**src/rtl/keylock_core.sv**
```systemverilog
// keylock_core: keypad code entry, user/master code check, user code
// reprogramming with confirmation, and a failed-attempt lockout timer.
module keylock_core #(
  parameter int unsigned         DIGITS         = 6,
  parameter logic [4*DIGITS-1:0] PC             = 24'h555116,
  parameter logic [4*DIGITS-1:0] UC_INIT        = 24'h666666,
  parameter int unsigned         MAX_FAILS      = 3,
  parameter int unsigned         LOCKOUT_CYCLES = 24000000,
  localparam int unsigned        CW             = $clog2(DIGITS + 1),
  localparam int unsigned        FW             = $clog2(MAX_FAILS + 1)
) (
  input  logic          hwclk,
  input  logic          reset,
  input  logic          key_valid,
  input  logic [3:0]    key,
  output logic          locked,
  output logic          lockout,
  output logic          prog_mode,
  output logic          ok_pulse,
  output logic          err_pulse,
  output logic          uc_changed,
  output logic [CW-1:0] digit_count,
  output logic [FW-1:0] fail_count
);

  localparam int unsigned BW = 4 * DIGITS;
  localparam int unsigned LW = (LOCKOUT_CYCLES > 1) ? $clog2(LOCKOUT_CYCLES) : 1;

  typedef enum logic [2:0] {
    S_IDLE,
    S_CHECK,
    S_NEW_UC,
    S_CHECK_NEW,
    S_CONFIRM_UC,
    S_CHECK_CONF,
    S_LOCKOUT
  } state_e;

  state_e        state_q, state_d;
  logic [BW-1:0] buf_q, buf_d;
  logic [CW-1:0] cnt_q, cnt_d;
  logic          ovf_q, ovf_d;
  logic [BW-1:0] uc_q, uc_d;
  logic [BW-1:0] cand_q, cand_d;
  logic [FW-1:0] fail_q, fail_d;
  logic [LW-1:0] lk_cnt_q, lk_cnt_d;
  logic          locked_q, locked_d;
  logic          lockout_q, lockout_d;
  logic          prog_q, prog_d;
  logic          ok_q, ok_d;
  logic          err_q, err_d;
  logic          ucc_q, ucc_d;

  logic          entry_ok;
  logic          is_digit;
  logic          is_clear;
  logic          is_enter;
  logic          bad_attempt;
  logic [FW-1:0] fail_inc;

  // Next-state, datapath and registered-output computation
  always_comb begin
    state_d     = state_q;
    buf_d       = buf_q;
    cnt_d       = cnt_q;
    ovf_d       = ovf_q;
    uc_d        = uc_q;
    cand_d      = cand_q;
    fail_d      = fail_q;
    lk_cnt_d    = lk_cnt_q;
    locked_d    = locked_q;
    ok_d        = 1'b0;
    err_d       = 1'b0;
    ucc_d       = 1'b0;
    bad_attempt = 1'b0;

    entry_ok = (cnt_q == CW'(DIGITS)) && !ovf_q;
    is_digit = key_valid && (key <= 4'd9);
    is_clear = key_valid && (key == 4'd10);
    is_enter = key_valid && (key == 4'd11);
    fail_inc = fail_q + FW'(1);

    case (state_q)
      S_IDLE, S_NEW_UC, S_CONFIRM_UC: begin
        if (is_digit) begin
          if (cnt_q < CW'(DIGITS)) begin
            buf_d = (buf_q << 4) | BW'(key);
            cnt_d = cnt_q + CW'(1);
          end else begin
            ovf_d = 1'b1;
          end
        end else if (is_clear) begin
          buf_d = '0;
          cnt_d = '0;
          ovf_d = 1'b0;
        end else if (is_enter) begin
          case (state_q)
            S_NEW_UC:     state_d = S_CHECK_NEW;
            S_CONFIRM_UC: state_d = S_CHECK_CONF;
            default:      state_d = S_CHECK;
          endcase
        end
      end

      S_CHECK: begin
        buf_d   = '0;
        cnt_d   = '0;
        ovf_d   = 1'b0;
        state_d = S_IDLE;
        if (!entry_ok) begin
          bad_attempt = 1'b1;
        end else if (buf_q == PC) begin
          state_d = S_NEW_UC;
          fail_d  = '0;
        end else if (buf_q == uc_q) begin
          locked_d = !locked_q;
          ok_d     = 1'b1;
          fail_d   = '0;
        end else begin
          bad_attempt = 1'b1;
        end
        if (bad_attempt) begin
          err_d  = 1'b1;
          fail_d = fail_inc;
          if (fail_inc == FW'(MAX_FAILS)) begin
            state_d  = S_LOCKOUT;
            lk_cnt_d = LW'(LOCKOUT_CYCLES - 1);
          end
        end
      end

      S_CHECK_NEW: begin
        buf_d = '0;
        cnt_d = '0;
        ovf_d = 1'b0;
        if (entry_ok && (buf_q != PC)) begin
          cand_d  = buf_q;
          state_d = S_CONFIRM_UC;
        end else begin
          err_d   = 1'b1;
          state_d = S_IDLE;
        end
      end

      S_CHECK_CONF: begin
        buf_d   = '0;
        cnt_d   = '0;
        ovf_d   = 1'b0;
        state_d = S_IDLE;
        if (entry_ok && (buf_q == cand_q)) begin
          uc_d  = cand_q;
          ucc_d = 1'b1;
          ok_d  = 1'b1;
        end else begin
          err_d = 1'b1;
        end
      end

      S_LOCKOUT: begin
        if (lk_cnt_q == '0) begin
          fail_d  = '0;
          state_d = S_IDLE;
        end else begin
          lk_cnt_d = lk_cnt_q - LW'(1);
        end
      end

      default: state_d = S_IDLE;
    endcase

    lockout_d = (state_d == S_LOCKOUT);
    prog_d    = (state_d inside {S_NEW_UC, S_CHECK_NEW, S_CONFIRM_UC, S_CHECK_CONF});
  end

  // State and output registers
  always_ff @(posedge hwclk or posedge reset) begin
    if (reset) begin
      state_q   <= S_IDLE;
      buf_q     <= '0;
      cnt_q     <= '0;
      ovf_q     <= 1'b0;
      uc_q      <= UC_INIT;
      cand_q    <= '0;
      fail_q    <= '0;
      lk_cnt_q  <= '0;
      locked_q  <= 1'b0;
      lockout_q <= 1'b0;
      prog_q    <= 1'b0;
      ok_q      <= 1'b0;
      err_q     <= 1'b0;
      ucc_q     <= 1'b0;
    end else begin
      state_q   <= state_d;
      buf_q     <= buf_d;
      cnt_q     <= cnt_d;
      ovf_q     <= ovf_d;
      uc_q      <= uc_d;
      cand_q    <= cand_d;
      fail_q    <= fail_d;
      lk_cnt_q  <= lk_cnt_d;
      locked_q  <= locked_d;
      lockout_q <= lockout_d;
      prog_q    <= prog_d;
      ok_q      <= ok_d;
      err_q     <= err_d;
      ucc_q     <= ucc_d;
    end
  end

  assign locked      = locked_q;
  assign lockout     = lockout_q;
  assign prog_mode   = prog_q;
  assign ok_pulse    = ok_q;
  assign err_pulse   = err_q;
  assign uc_changed  = ucc_q;
  assign digit_count = cnt_q;
  assign fail_count  = fail_q;

endmodule

```
**config.mk**
```make
export PLATFORM = asap7
export DESIGN_NAME = keylock_core
export DESIGN_NICKNAME = d
export VERILOG_FILES = /design/src/rtl/keylock_core.sv
export SDC_FILE = /design/constraint.sdc
export NUM_CORES = 1
export LEC_CHECK = 0
export BUFFER_PORTS_ARGS = -buffer_cell BUFx4_ASAP7_75t_R
export CORE_MARGIN = 0.5
export CORE_UTILIZATION = 55
export CORNER = BC
export CTS_CLUSTER_DIAMETER = 10
export DETAILED_ROUTE_END_ITERATION = 16
export PLACE_DENSITY = 0.74
export SKIP_LAST_GASP = 1
export SLEW_MARGIN = 15
export SYNTH_ARGS = -nofsm -noshare
export SYNTH_HDL_FRONTEND = slang
export SYNTH_SLANG_ARGS = --single-unit
```
**constraint.sdc**
```tcl
# times in ps, capacitances in fF
create_clock -name hwclk -period 461 [get_ports hwclk]
set_clock_uncertainty 5 [all_clocks]
set_input_delay 46.1 -clock hwclk [delete_from_list [all_inputs] [get_ports hwclk]]
set_output_delay 46.1 -clock hwclk [all_outputs]
set_load 1 [all_outputs]
```
==> metrics, run 1 <==
Num CTS Buffers 9; Worst Tran Pin Value between 200 and 250 ps; asr flop ratio synth 100%; number of global-route vias before repair 5002; Crit. Startpoint lk_cnt_q[0]; cell count of the worst hold path 3; RR Startpoint lk_cnt_q[0]; CP Launch Type register; initial core utilization between 50% and 60%; count of boundary I/O pins 18; All-Layer GR Usage approximately 11%; Max VDD drop ~3.6 mV; core area roughly 160 µm²; Achievable Freq between 2000 and 3000 MHz; Worst EP arrival just over 400 ps; post-synthesis cell count 558; Seq/Total Area, Yosys 48.1%; synth top area cells DFFASRHQNx1 48%, AOI21x1 6.3%, XNOR2x2 5.4%; die width roughly 14 µm; # resized after CTS 0; reg2reg end lk_cnt_q[1]; total grt overflow 0; DRC Markers 0; Root Driver BUFx4; post-route ant nets 0; flop-to-flop setup slack 105 ps; PortBufs 17; drt first pass iters 4; final hold vios 0; wire per inst between 2 and 2.5 µm; dpl cells roughly 750; Hold Path Class in2reg; Critical Path RT between 500 and 600 ps; LEAKAGE approximately 46 nW; Netlist cell types 40; Reg2Reg Depth 8; num rows 46; # setup viols final 0; die height about 14 µm; CTS tree built; Slew Limit Fails 0; total wire length roughly 1600 µm; Crit. End Element register; vias per inst ~7.3; path type of the worst setup path reg2reg; post-DP HPWL 1120 µm; hold_sp key[1]; Slew HR just under 30%; Reg clk slew, reported paths ~27 ps; Power Density about 11000 nW/µm²; synthesized flop and latch total between 100 and 150; TritonCTS sink count approximately 110; Antenna diodes 0; Tcrit/Tclk final between 70 and 80%; postcts setup bufs 0; Yosys Warn Count 1; RSZ-0062 raised after global routing no; fin cells 763; gpl congestion 0.551; Worst Path Max Fanout 12; Final min period around 360 ps; Mean Syn Cell Area about 0.16 µm²; worst hold endpoint buf_q[1]; H-tree depth 3; post-layout net count 673; largest net degree at the start of global routing roughly 110; top-area cell type share of the netlist area 48.1%; cell area after synthesis 88.3 µm²; Synth Flop Type DFFASRHQNx1; share of cells above drive strength 1 between 20% and 30%; largest area contributor in the netlist DFFASRHQNx1; Clock Latency Late Sink roughly 54 ps; 1st-iter DRT viols 144; area grow syn2layout 11.0%; first-pass GRT wire length between 2000 and 3000 µm; hold bufs inserted after CTS 0; commonest non-fill, non-tap cells in the layout 112 x DFFASRHQNx1, 112 x TIEHIx1, 48 x AOI21x1; max_cap viols 0; via count ~5600; Max clock buf depth 2; outcome finished clean; setup TNS 0 ps; DIE AREA around 190 µm²
kinds of logic (layout without fill, tap and decap cells):
family / Yosys count / count (layout) / synth area share, %
AND/OR/NAND/NOR: 161 / 161 / 17.0
AO/OA/AOI/OAI: 152 / 152 / 20.3
flip-flops: 112 / 112 / 48.1
buffers and inverters: 82 / 84 / 5.53
XOR/XNOR: 50 / 50 / 9.08
other: 1 / 112 / 0.0495
worst max-delay path, stage by stage (launching register included):
cell         delay [ps]
DFFASRHQNx1          56
AND3x4               29
AND4x2               32
AND3x2               26
AND4x1               41
AOI21x1              32
AOI21x1              70
INVx3                28
OA211x2              32
cells in the mapped netlist, types with 18 or more instances:
cell type    number
AND2x2           44
AO21x1           22
AND3x1           18
XOR2x2           20
NAND2x1          23
XNOR2x2          30
INVx1            46
OA21x2           28
AOI21x1          48
OAI22x1          26
DFFASRHQNx1     112
AND4x1           19
BUFx2            30
routing by layer:
layer | share of wire (%) | wire (µm) | up-vias | GRT usage (%)
M1 | - | - | 2011 | -
M2 | 38 | 609 | 3251 | 27.3
M3 | 52 | 831 | 299 | 22.4
M4 | 8.6 | 137 | 20 | 2.99
M5 | 0.94 | 15 | 0 | 1.41
M6 | 0 | 0 | 0 | 0
M7 | 0 | 0 | - | 0
layout make-up:
type	count	area [µm²]
inverters	47	2.10
tie cells	112	4.90
well taps	92	2.68
fillers	806	58.2
multi-input cells	363	40.9
flip-flops and latches	112	42.5
clock inverters	6	1.55
repair buffers	21	2.27
clock buffers	10	1.15
worst max-delay path by stage:
stage                        to  cells past startpoint  slack, ps
finish              lk_cnt_q[1]                      8        105
global route        lk_cnt_q[1]                      8         94
CTS                 lk_cnt_q[1]                      8        108
detailed placement  lk_cnt_q[3]                      8        111
global placement    lk_cnt_q[3]                      8        116
floorplan              uc_q[10]                      1        105
sequential cells by signal, indices dropped and copies added (netlist names), 2 cells and up:
register	count
digit_count	3
buf_q	24
state_q	3
cand_q	24
lk_cnt_q	25
uc_q	24
fail_count	2
power breakdown:
| part | internal [mW] | switching, mW | leakage, nW |
|---|---|---|---|
| clock | 0.0755 | 0.138 | 1.48 |
| combinational | 0.232 | 0.187 | 33.2 |
| sequential | 0.316 | 0.0974 | 11.5 |
per-stage QoR:
stage	instance area, µm²	hold WS (ps)	power (mW)	setup WS, ps	util [%]
after floorplan	93.2	35.3	0.793	105	-
after global placement	95.0	36.3	0.830	116	60.8
after detailed placement	95.0	36.9	0.835	111	60.8
after CTS	97.7	1.32	1.04	108	62.5
after global routing	98.0	4.54	1.08	93.6	62.7
final	98.0	5.18	1.05	105	62.7
No activity file was read; power rests on OpenSTA's default activity.
==> run 2, diff against run 1 <==
--- a/config.mk
+++ b/config.mk
@@ -5,6 +5,7 @@
 export SDC_FILE = /design/constraint.sdc
 export NUM_CORES = 1
 export LEC_CHECK = 0
+export ABC_AREA = 1
 export BUFFER_PORTS_ARGS = -buffer_cell BUFx4_ASAP7_75t_R
 export CORE_MARGIN = 0.5
 export CORE_UTILIZATION = 55
==> constraint.sdc (replaced) <==
# times in ps, capacitances in fF
create_clock -name hwclk -period 330 [get_ports hwclk]
set_clock_uncertainty 5 [all_clocks]
set_input_delay 33 -clock hwclk [delete_from_list [all_inputs] [get_ports hwclk]]
set_output_delay 33 -clock hwclk [all_outputs]
set_load 1 [all_outputs]
==> run 2 against run 1 <==
Against the previous run: cell count rose by 26%; global-route usage fell by 0.55 points; power rose by 58%; first-iteration DRC count rose by 18%; hold slack improved by 2.0 ps; sequential power rose by 38%; die area rose by 18%; core utilization fell by 2.5 points; design area rose by 16%; fmax rose by 30%; sequential share of layout area fell by 6.1 points; clock power rose by 29%.
==> metrics, run 2 <==
LEAKAGE 56.7 nW (+23%); Netlist cell types 36 (-10%); Max clock buf depth 2 (unchanged); simple-gate portion of the synthesized area 26.7% (+9.7 points); outcome finished clean; Worst Path Max Fanout 49 (+37); Synth Flop Type DFFASRHQNx1; number of global-route vias before repair 6150 (+23%); final instance area 114 µm² (+16%); DRC Markers 0 (unchanged); Crit. End Element register; CTS tree built; Seq pwr share 34.4% (-5.1 points); DIE AREA 220 µm² (+18%); Sw Pwr 0.777 mW (+84%); asr flop ratio synth 100% (unchanged); core area 190 µm² (+21%); Clk pwr share 16.6% (-3.8 points); fin cells 965 (+26%); Antenna diodes 0 (unchanged); count leader, synth NAND2x1; TritonCTS sink count 112 (unchanged); initial core utilization 55.5% (-0.97 points); worst slack, placed 62.5 ps (-48.3 ps); total wire length 1820 µm (+15%); All-Layer GR Usage 10.5% (-0.55 points); dpl cells 943 (+27%); Reg2Reg Depth 11 (+3); gpl congestion 0.597 (+8.2%); Largest register FFs 25 (unchanged); path type of the worst setup path reg2reg; count of boundary I/O pins 18 (unchanged); Worst Tran Pin Value 197 ps (-29.8 ps); Final min period 274 ps (-82.2 ps); Clock Latency Late Sink 51 ps (-3 ps); Num CTS Buffers 9 (unchanged); Largest Register lk_cnt_q; P_int 0.880 mW (+41%); Yosys Warn Count 1 (unchanged); synthesized flop and latch total 112 (unchanged); total grt overflow 0 (unchanged); PnR worst setup slack 56.1 ps (-48.8 ps); post-layout net count 865 (+29%); Slew Limit Fails 0 (unchanged); first-pass GRT wire length 3020 µm (+18%); setup TNS 0 ps (unchanged); 1st-iter DRT viols 170 (+18%); synth top area cells DFFASRHQNx1 40%, NAND2x1 9.7%, NOR2x1 6.6%; final hold vios 0 (unchanged); area grow syn2layout 8.42%; Power Density 14500 nW/µm² (+36%); largest area contributor in the netlist DFFASRHQNx1; flop-to-flop setup slack 56 ps (-49 ps); top cells by count, synth 117 x NAND2x1, 112 x DFFASRHQNx1, 86 x INVx1; Max VDD drop 4.12 mV (+15%); # setup viols final 0 (unchanged); Net Sw Frac 46.9% (+6.5 points); Tcrit/Tclk final 83.0% (+5.8 points); commonest non-fill, non-tap cells in the layout 117 x NAND2x1, 112 x DFFASRHQNx1, 112 x TIEHIx1; Compound-Gate Fraction of Synth Area 16.1% (-4.2 points); Worst EP arrival 308 ps (-95 ps); Seq/Total Area, Yosys 40.3% (-7.8 points); Crit. Startpoint buf_q[10]; hold bufs inserted after CTS 5 (+5); main combinational cell family by area after synthesis simple AND/OR/NAND/NOR gates; via count 6519 (+17%); RR Startpoint buf_q[10]; Post-DP Area 112 µm² (+18%); die width 14.8 µm (+8.5%); CP Launch Type register; routed length on M4 130 µm (-5.1%); share of cells above drive strength 1 19.9% (-7.6 points); cell area after synthesis 105 µm² (+19%); Achievable Freq 3650 MHz (+30%); Slew HR 38.3% (+9.3 points); commonest non-fill, non-tap cell in the layout NAND2x1; largest net degree at the start of global routing 85 (-25%); CP Capture Point cand_q[10]; RSZ-0062 raised after global routing no; Critical Path RT 364 ps (-144 ps); post-synthesis cell count 749 (+34%); drt first pass iters 4 (unchanged); WL M2 681 µm (+12%); Mean Syn Cell Area 0.141 µm² (-11%); xor and xnor area share after synthesis 9.14% (+0.057 points); postcts setup bufs 0 (unchanged); H-tree depth 3 (unchanged); vias per inst 6.76 (-7.6%); post-route ant nets 0 (unchanged); # resized after CTS 0 (unchanged); die height 14.8 µm (+8.5%); num rows 51 (+11%); post-DP HPWL 1350 µm (+20%); Adder-Cell Fraction of Synth Area 0% (unchanged); Root Driver BUFx4; PortBufs 17 (unchanged); Reg clk slew, reported paths 25 ps (-2 ps); hold_sp key[2]; combinational power share 49.0% (+8.9 points); max_cap viols 0 (unchanged); Hold Path Class in2reg; wire length on M3 982 µm (+18%); top-area cell type share of the netlist area 40.3% (-7.8 points); wire per inst 1.89 µm (-9.5%); reg2reg end cand_q[10]
## run 2: final cells by class
cell class	instances	area, µm²
Fill cell	966	75.5
Timing Repair Buffer	36	3.54
Sequential cell	112	42.5
Tap cell	102	2.97
Inverter	88	3.95
Clock buffer	10	1.15
Clock inverter	6	0.510
Tie cell	112	4.90
Multi-Input combinational cell	499	54.7
## run 2: worst min-delay path by stage
stage,endpoint,cells past startpoint
after global placement,digit_count[2],1
after CTS,lk_cnt_q[7],3
after floorplan,state_q[0],1
after global routing,cand_q[20],4
after detailed placement,digit_count[2],1
final,buf_q[2],4
## run 2: logic make-up after synthesis
logic type	after synthesis
AO/OA/AOI/OAI	154
XOR/XNOR	60
buffers and inverters	137
flip-flops	112
other	1
AND/OR/NAND/NOR	285
## run 2: through the flow
stage / utilization (%) / total power, mW / hold WS [ps]
floorplan: - / 1.32 / 27.3
global placement: 59.1 / 1.38 / 36.5
detailed placement: 59.1 / 1.39 / 36.5
CTS: 60.2 / 1.66 / 2.17
global route: 60.2 / 1.72 / 3.93
finish: 60.2 / 1.66 / 7.21
## run 2: routing by layer
layer	GRT usage (%)	part of all wire (%)	vias to the layer above
M2	24.5	37	3718
M5	2.42	1.5	0
M1	-	-	2472
M3	22.4	54	300
M4	1.68	7.1	29
M7	0	0	-
M6	0	0	0
## run 2: power by group through the flow
| stage | sequential [mW] | combinational [mW] | clock (mW) |
|---|---|---|---|
| 5_1_grt | 0.578 | 0.848 | 0.293 |
| 3_3_place_gp | 0.579 | 0.802 | 0 |
| 6_report | 0.571 | 0.812 | 0.275 |
| 4_1_cts | 0.570 | 0.813 | 0.278 |
| 3_5_place_dp | 0.582 | 0.810 | 0 |
| 2_1_floorplan | 0.486 | 0.832 | 0 |
## run 2: critical path, cell delays in order, from the launching register on
cell,delay (ps)
DFFASRHQNx1,70
NAND2x1,26
NOR3x1,14
NAND2x1,17
NOR2x1,13
NAND2x1,16
NAND2x1,12
INVx1,10
NAND2x1,8
BUFx6f,26
NOR2x1,14
AO21x1,13
==> run 3, diff against run 2 <==
--- a/config.mk
+++ b/config.mk
@@ -5,14 +5,14 @@
 export SDC_FILE = /design/constraint.sdc
 export NUM_CORES = 1
 export LEC_CHECK = 0
-export ABC_AREA = 1
+export ABC_AREA = 0
 export BUFFER_PORTS_ARGS = -buffer_cell BUFx4_ASAP7_75t_R
 export CORE_MARGIN = 0.5
 export CORE_UTILIZATION = 55
 export CORNER = BC
 export CTS_CLUSTER_DIAMETER = 10
 export DETAILED_ROUTE_END_ITERATION = 16
-export PLACE_DENSITY = 0.74
+export PLACE_DENSITY = 0.77
 export SKIP_LAST_GASP = 1
 export SLEW_MARGIN = 15
 export SYNTH_ARGS = -nofsm -noshare
==> constraint.sdc (replaced) <==
# times in ps, capacitances in fF
create_clock -name hwclk -period 240 [get_ports hwclk]
set_clock_uncertainty 5 [all_clocks]
set_input_delay 24 -clock hwclk [delete_from_list [all_inputs] [get_ports hwclk]]
set_output_delay 24 -clock hwclk [all_outputs]
set_load 1 [all_outputs]
==> run 3 against run 2 <==
Against the previous run: the run now ends with negative setup slack unresolved; sequential cell count unchanged; core utilization grew 12 points; sequential power rose by 23%; sequential share of layout area rose by 0.69 points; critical path type unchanged; critical endpoint is now uc_q[17]; largest cell class unchanged; largest power group unchanged.
==> metrics, run 3 (synthesized netlist as in run 1, its figures left out) <==
Achievable Freq 3870 MHz (+6.1%); count of boundary I/O pins 18 (unchanged); Sw Pwr 0.851 mW (+9.6%); Tcrit/Tclk final 108% (+25 points); Util after Layout 71.7% (+12 points); final hold slack 2.96 ps (-4.25 ps); Worst Tran Pin Value 113 ps (-84.9 ps); Largest Register lk_cnt_q; post-DP HPWL 1360 µm (+0.96%); 1st-iter DRT viols 146 (-14%); total grt overflow 0 (unchanged); PnR worst setup slack -18.2 ps (-74.3 ps); die height 13.7 µm (-7.9%); commonest non-fill, non-tap cell in the layout BUFx3; DRC Markers 0 (unchanged); Power Density 19700 nW/µm² (+36%); H-tree depth 3 (unchanged); Clock Latency Late Sink 52 ps (about the same); core area 156 µm² (-18%); CP Launch Type register; P_int 1.36 mW (+55%); total power 2.21 mW (+34%); via count 6289 (-3.5%); drt first pass iters 5 (+1); RR Startpoint buf_q[6]; Clk pwr share 17.3% (+0.7 points); hold_sp key[0]; area grow syn2layout 26.9%; DIE AREA 187 µm² (-15%); Max clock buf depth 2 (unchanged); post-route ant nets 0 (unchanged); wire per inst 2.03 µm (+7.6%); final hold vios 0 (unchanged); Crit. Startpoint buf_q[6]; gpl congestion 0.588 (-1.5%); CTS tree built; worst slack, placed -15.9 ps (-78.4 ps); Worst EP arrival 292 ps (-15 ps); dpl cells 855 (-9.3%); path type of the worst setup path reg2reg; Slew HR 64.8% (+27 points); die width 13.7 µm (-7.9%); number of global-route vias before repair 5853 (-4.8%); largest net degree at the start of global routing 45 (-47%); Worst Path Max Fanout 6 (-88%); Slew Limit Fails 0 (unchanged); PortBufs 17 (unchanged); Num CTS Buffers 9 (unchanged); Reg clk slew, reported paths 25 ps (about the same); violated checks negative setup slack; Hold Path Class in2reg; Net Sw Frac 38.5% (-8.4 points); Root Driver BUFx4; outcome complete, but fails checks; total wire length 1840 µm (+0.71%); post-layout net count 813 (-6.0%); combinational power share 50.8% (+1.8 points); Final min period 258 ps (-15.7 ps); Max VDD drop 5.97 mV (+45%); Critical Path RT 274 ps (-90 ps); fin cells 903 (-6.4%); TritonCTS sink count 112 (unchanged); first-pass GRT wire length 2930 µm (-2.9%); commonest non-fill, non-tap cells in the layout 117 x BUFx3, 112 x DFFASRHQNx1, 112 x TIEHIx1; Seq pwr share 31.9% (-2.5 points); All-Layer GR Usage 12.8% (+2.3 points); num rows 46 (-9.8%); RSZ-0062 raised after global routing yes; share of cells above drive strength 1 41.1% (+21 points); max_cap viols 0 (unchanged); Antenna diodes 0 (unchanged); vias per inst 6.96 (+3.1%); # setup viols final 59 (+59); Crit. End Element register; Largest register FFs 25 (unchanged); LEAKAGE 69.3 nW (+22%); initial core utilization 56.5% (+0.97 points)
## run 3: timing repair
item / in CTS / in global routing
setup buffers: 14 / 4
hold buffers: 10 / 0
gates cloned: 3 / 1
endpoints found under the setup margin: 51 / 74
hold endpoints to repair: 12 / 0
gates resized for setup: 22 / 5
pin swaps: 16 / 6
## run 3: final cells by class
cell class | count | area [µm²]
multi-input cells | 363 | 42.6
well taps | 92 | 2.68
fillers | 735 | 44.2
tie cells | 112 | 4.90
repair buffers | 161 | 15.6
inverters | 47 | 2.10
flip-flops and latches | 112 | 42.5
clock buffers | 11 | 1.22
clock inverters | 5 | 0.452
## run 3: metal layers
| metal | wire length, µm | part of all wire [%] | GRT usage [%] |
|---|---|---|---|
| M2 | 591 | 32 | 28.4 |
| M5 | 41 | 2.2 | 2.54 |
| M4 | 184 | 10 | 2.88 |
| M6 | 2 | 0.11 | 0 |
| M3 | 1020 | 55 | 28.5 |
| M7 | 0 | 0 | 0 |
## run 3: worst max-delay path, stage by stage, from the launching register on
cell and delay (ps):
DFFASRHQNx1 58, BUFx3 21, XOR2x2 19, AO21x1 16, OR3x1 23, OR4x1 30
OR2x6 27, BUFx12f 17, AND2x2 15, AOI21x1 9
## run 3: per-stage QoR
stage,setup TNS [ps],cell area (µm²)
after global placement,-322,106
after floorplan,-814,94.8
final,-729,112
after global routing,-959,112
after detailed placement,-440,106
after CTS,-466,111
## run 3: path summary, 6_finish.rpt
check	endpoint	slack, ps	depth (start not counted)
max	uc_q[17]	-18	9
max reg2reg	uc_q[17]	-18	9
min reg2reg	fail_count[1]	38	1
min	buf_q[0]	3	4
max in group asynchronous	uc_q[5]	160	4
min in group asynchronous	lk_cnt_q[24]	7	4
## run 3: power by group through the flow
stage | registers [mW] | clock network (mW) | logic (mW)
after floorplan | 0.738 | 0 | 0.796
after global placement | 0.721 | 0 | 1.07
after detailed placement | 0.724 | 0 | 1.08
after CTS | 0.704 | 0.383 | 1.11
after global routing | 0.711 | 0.400 | 1.16
final | 0.705 | 0.383 | 1.12
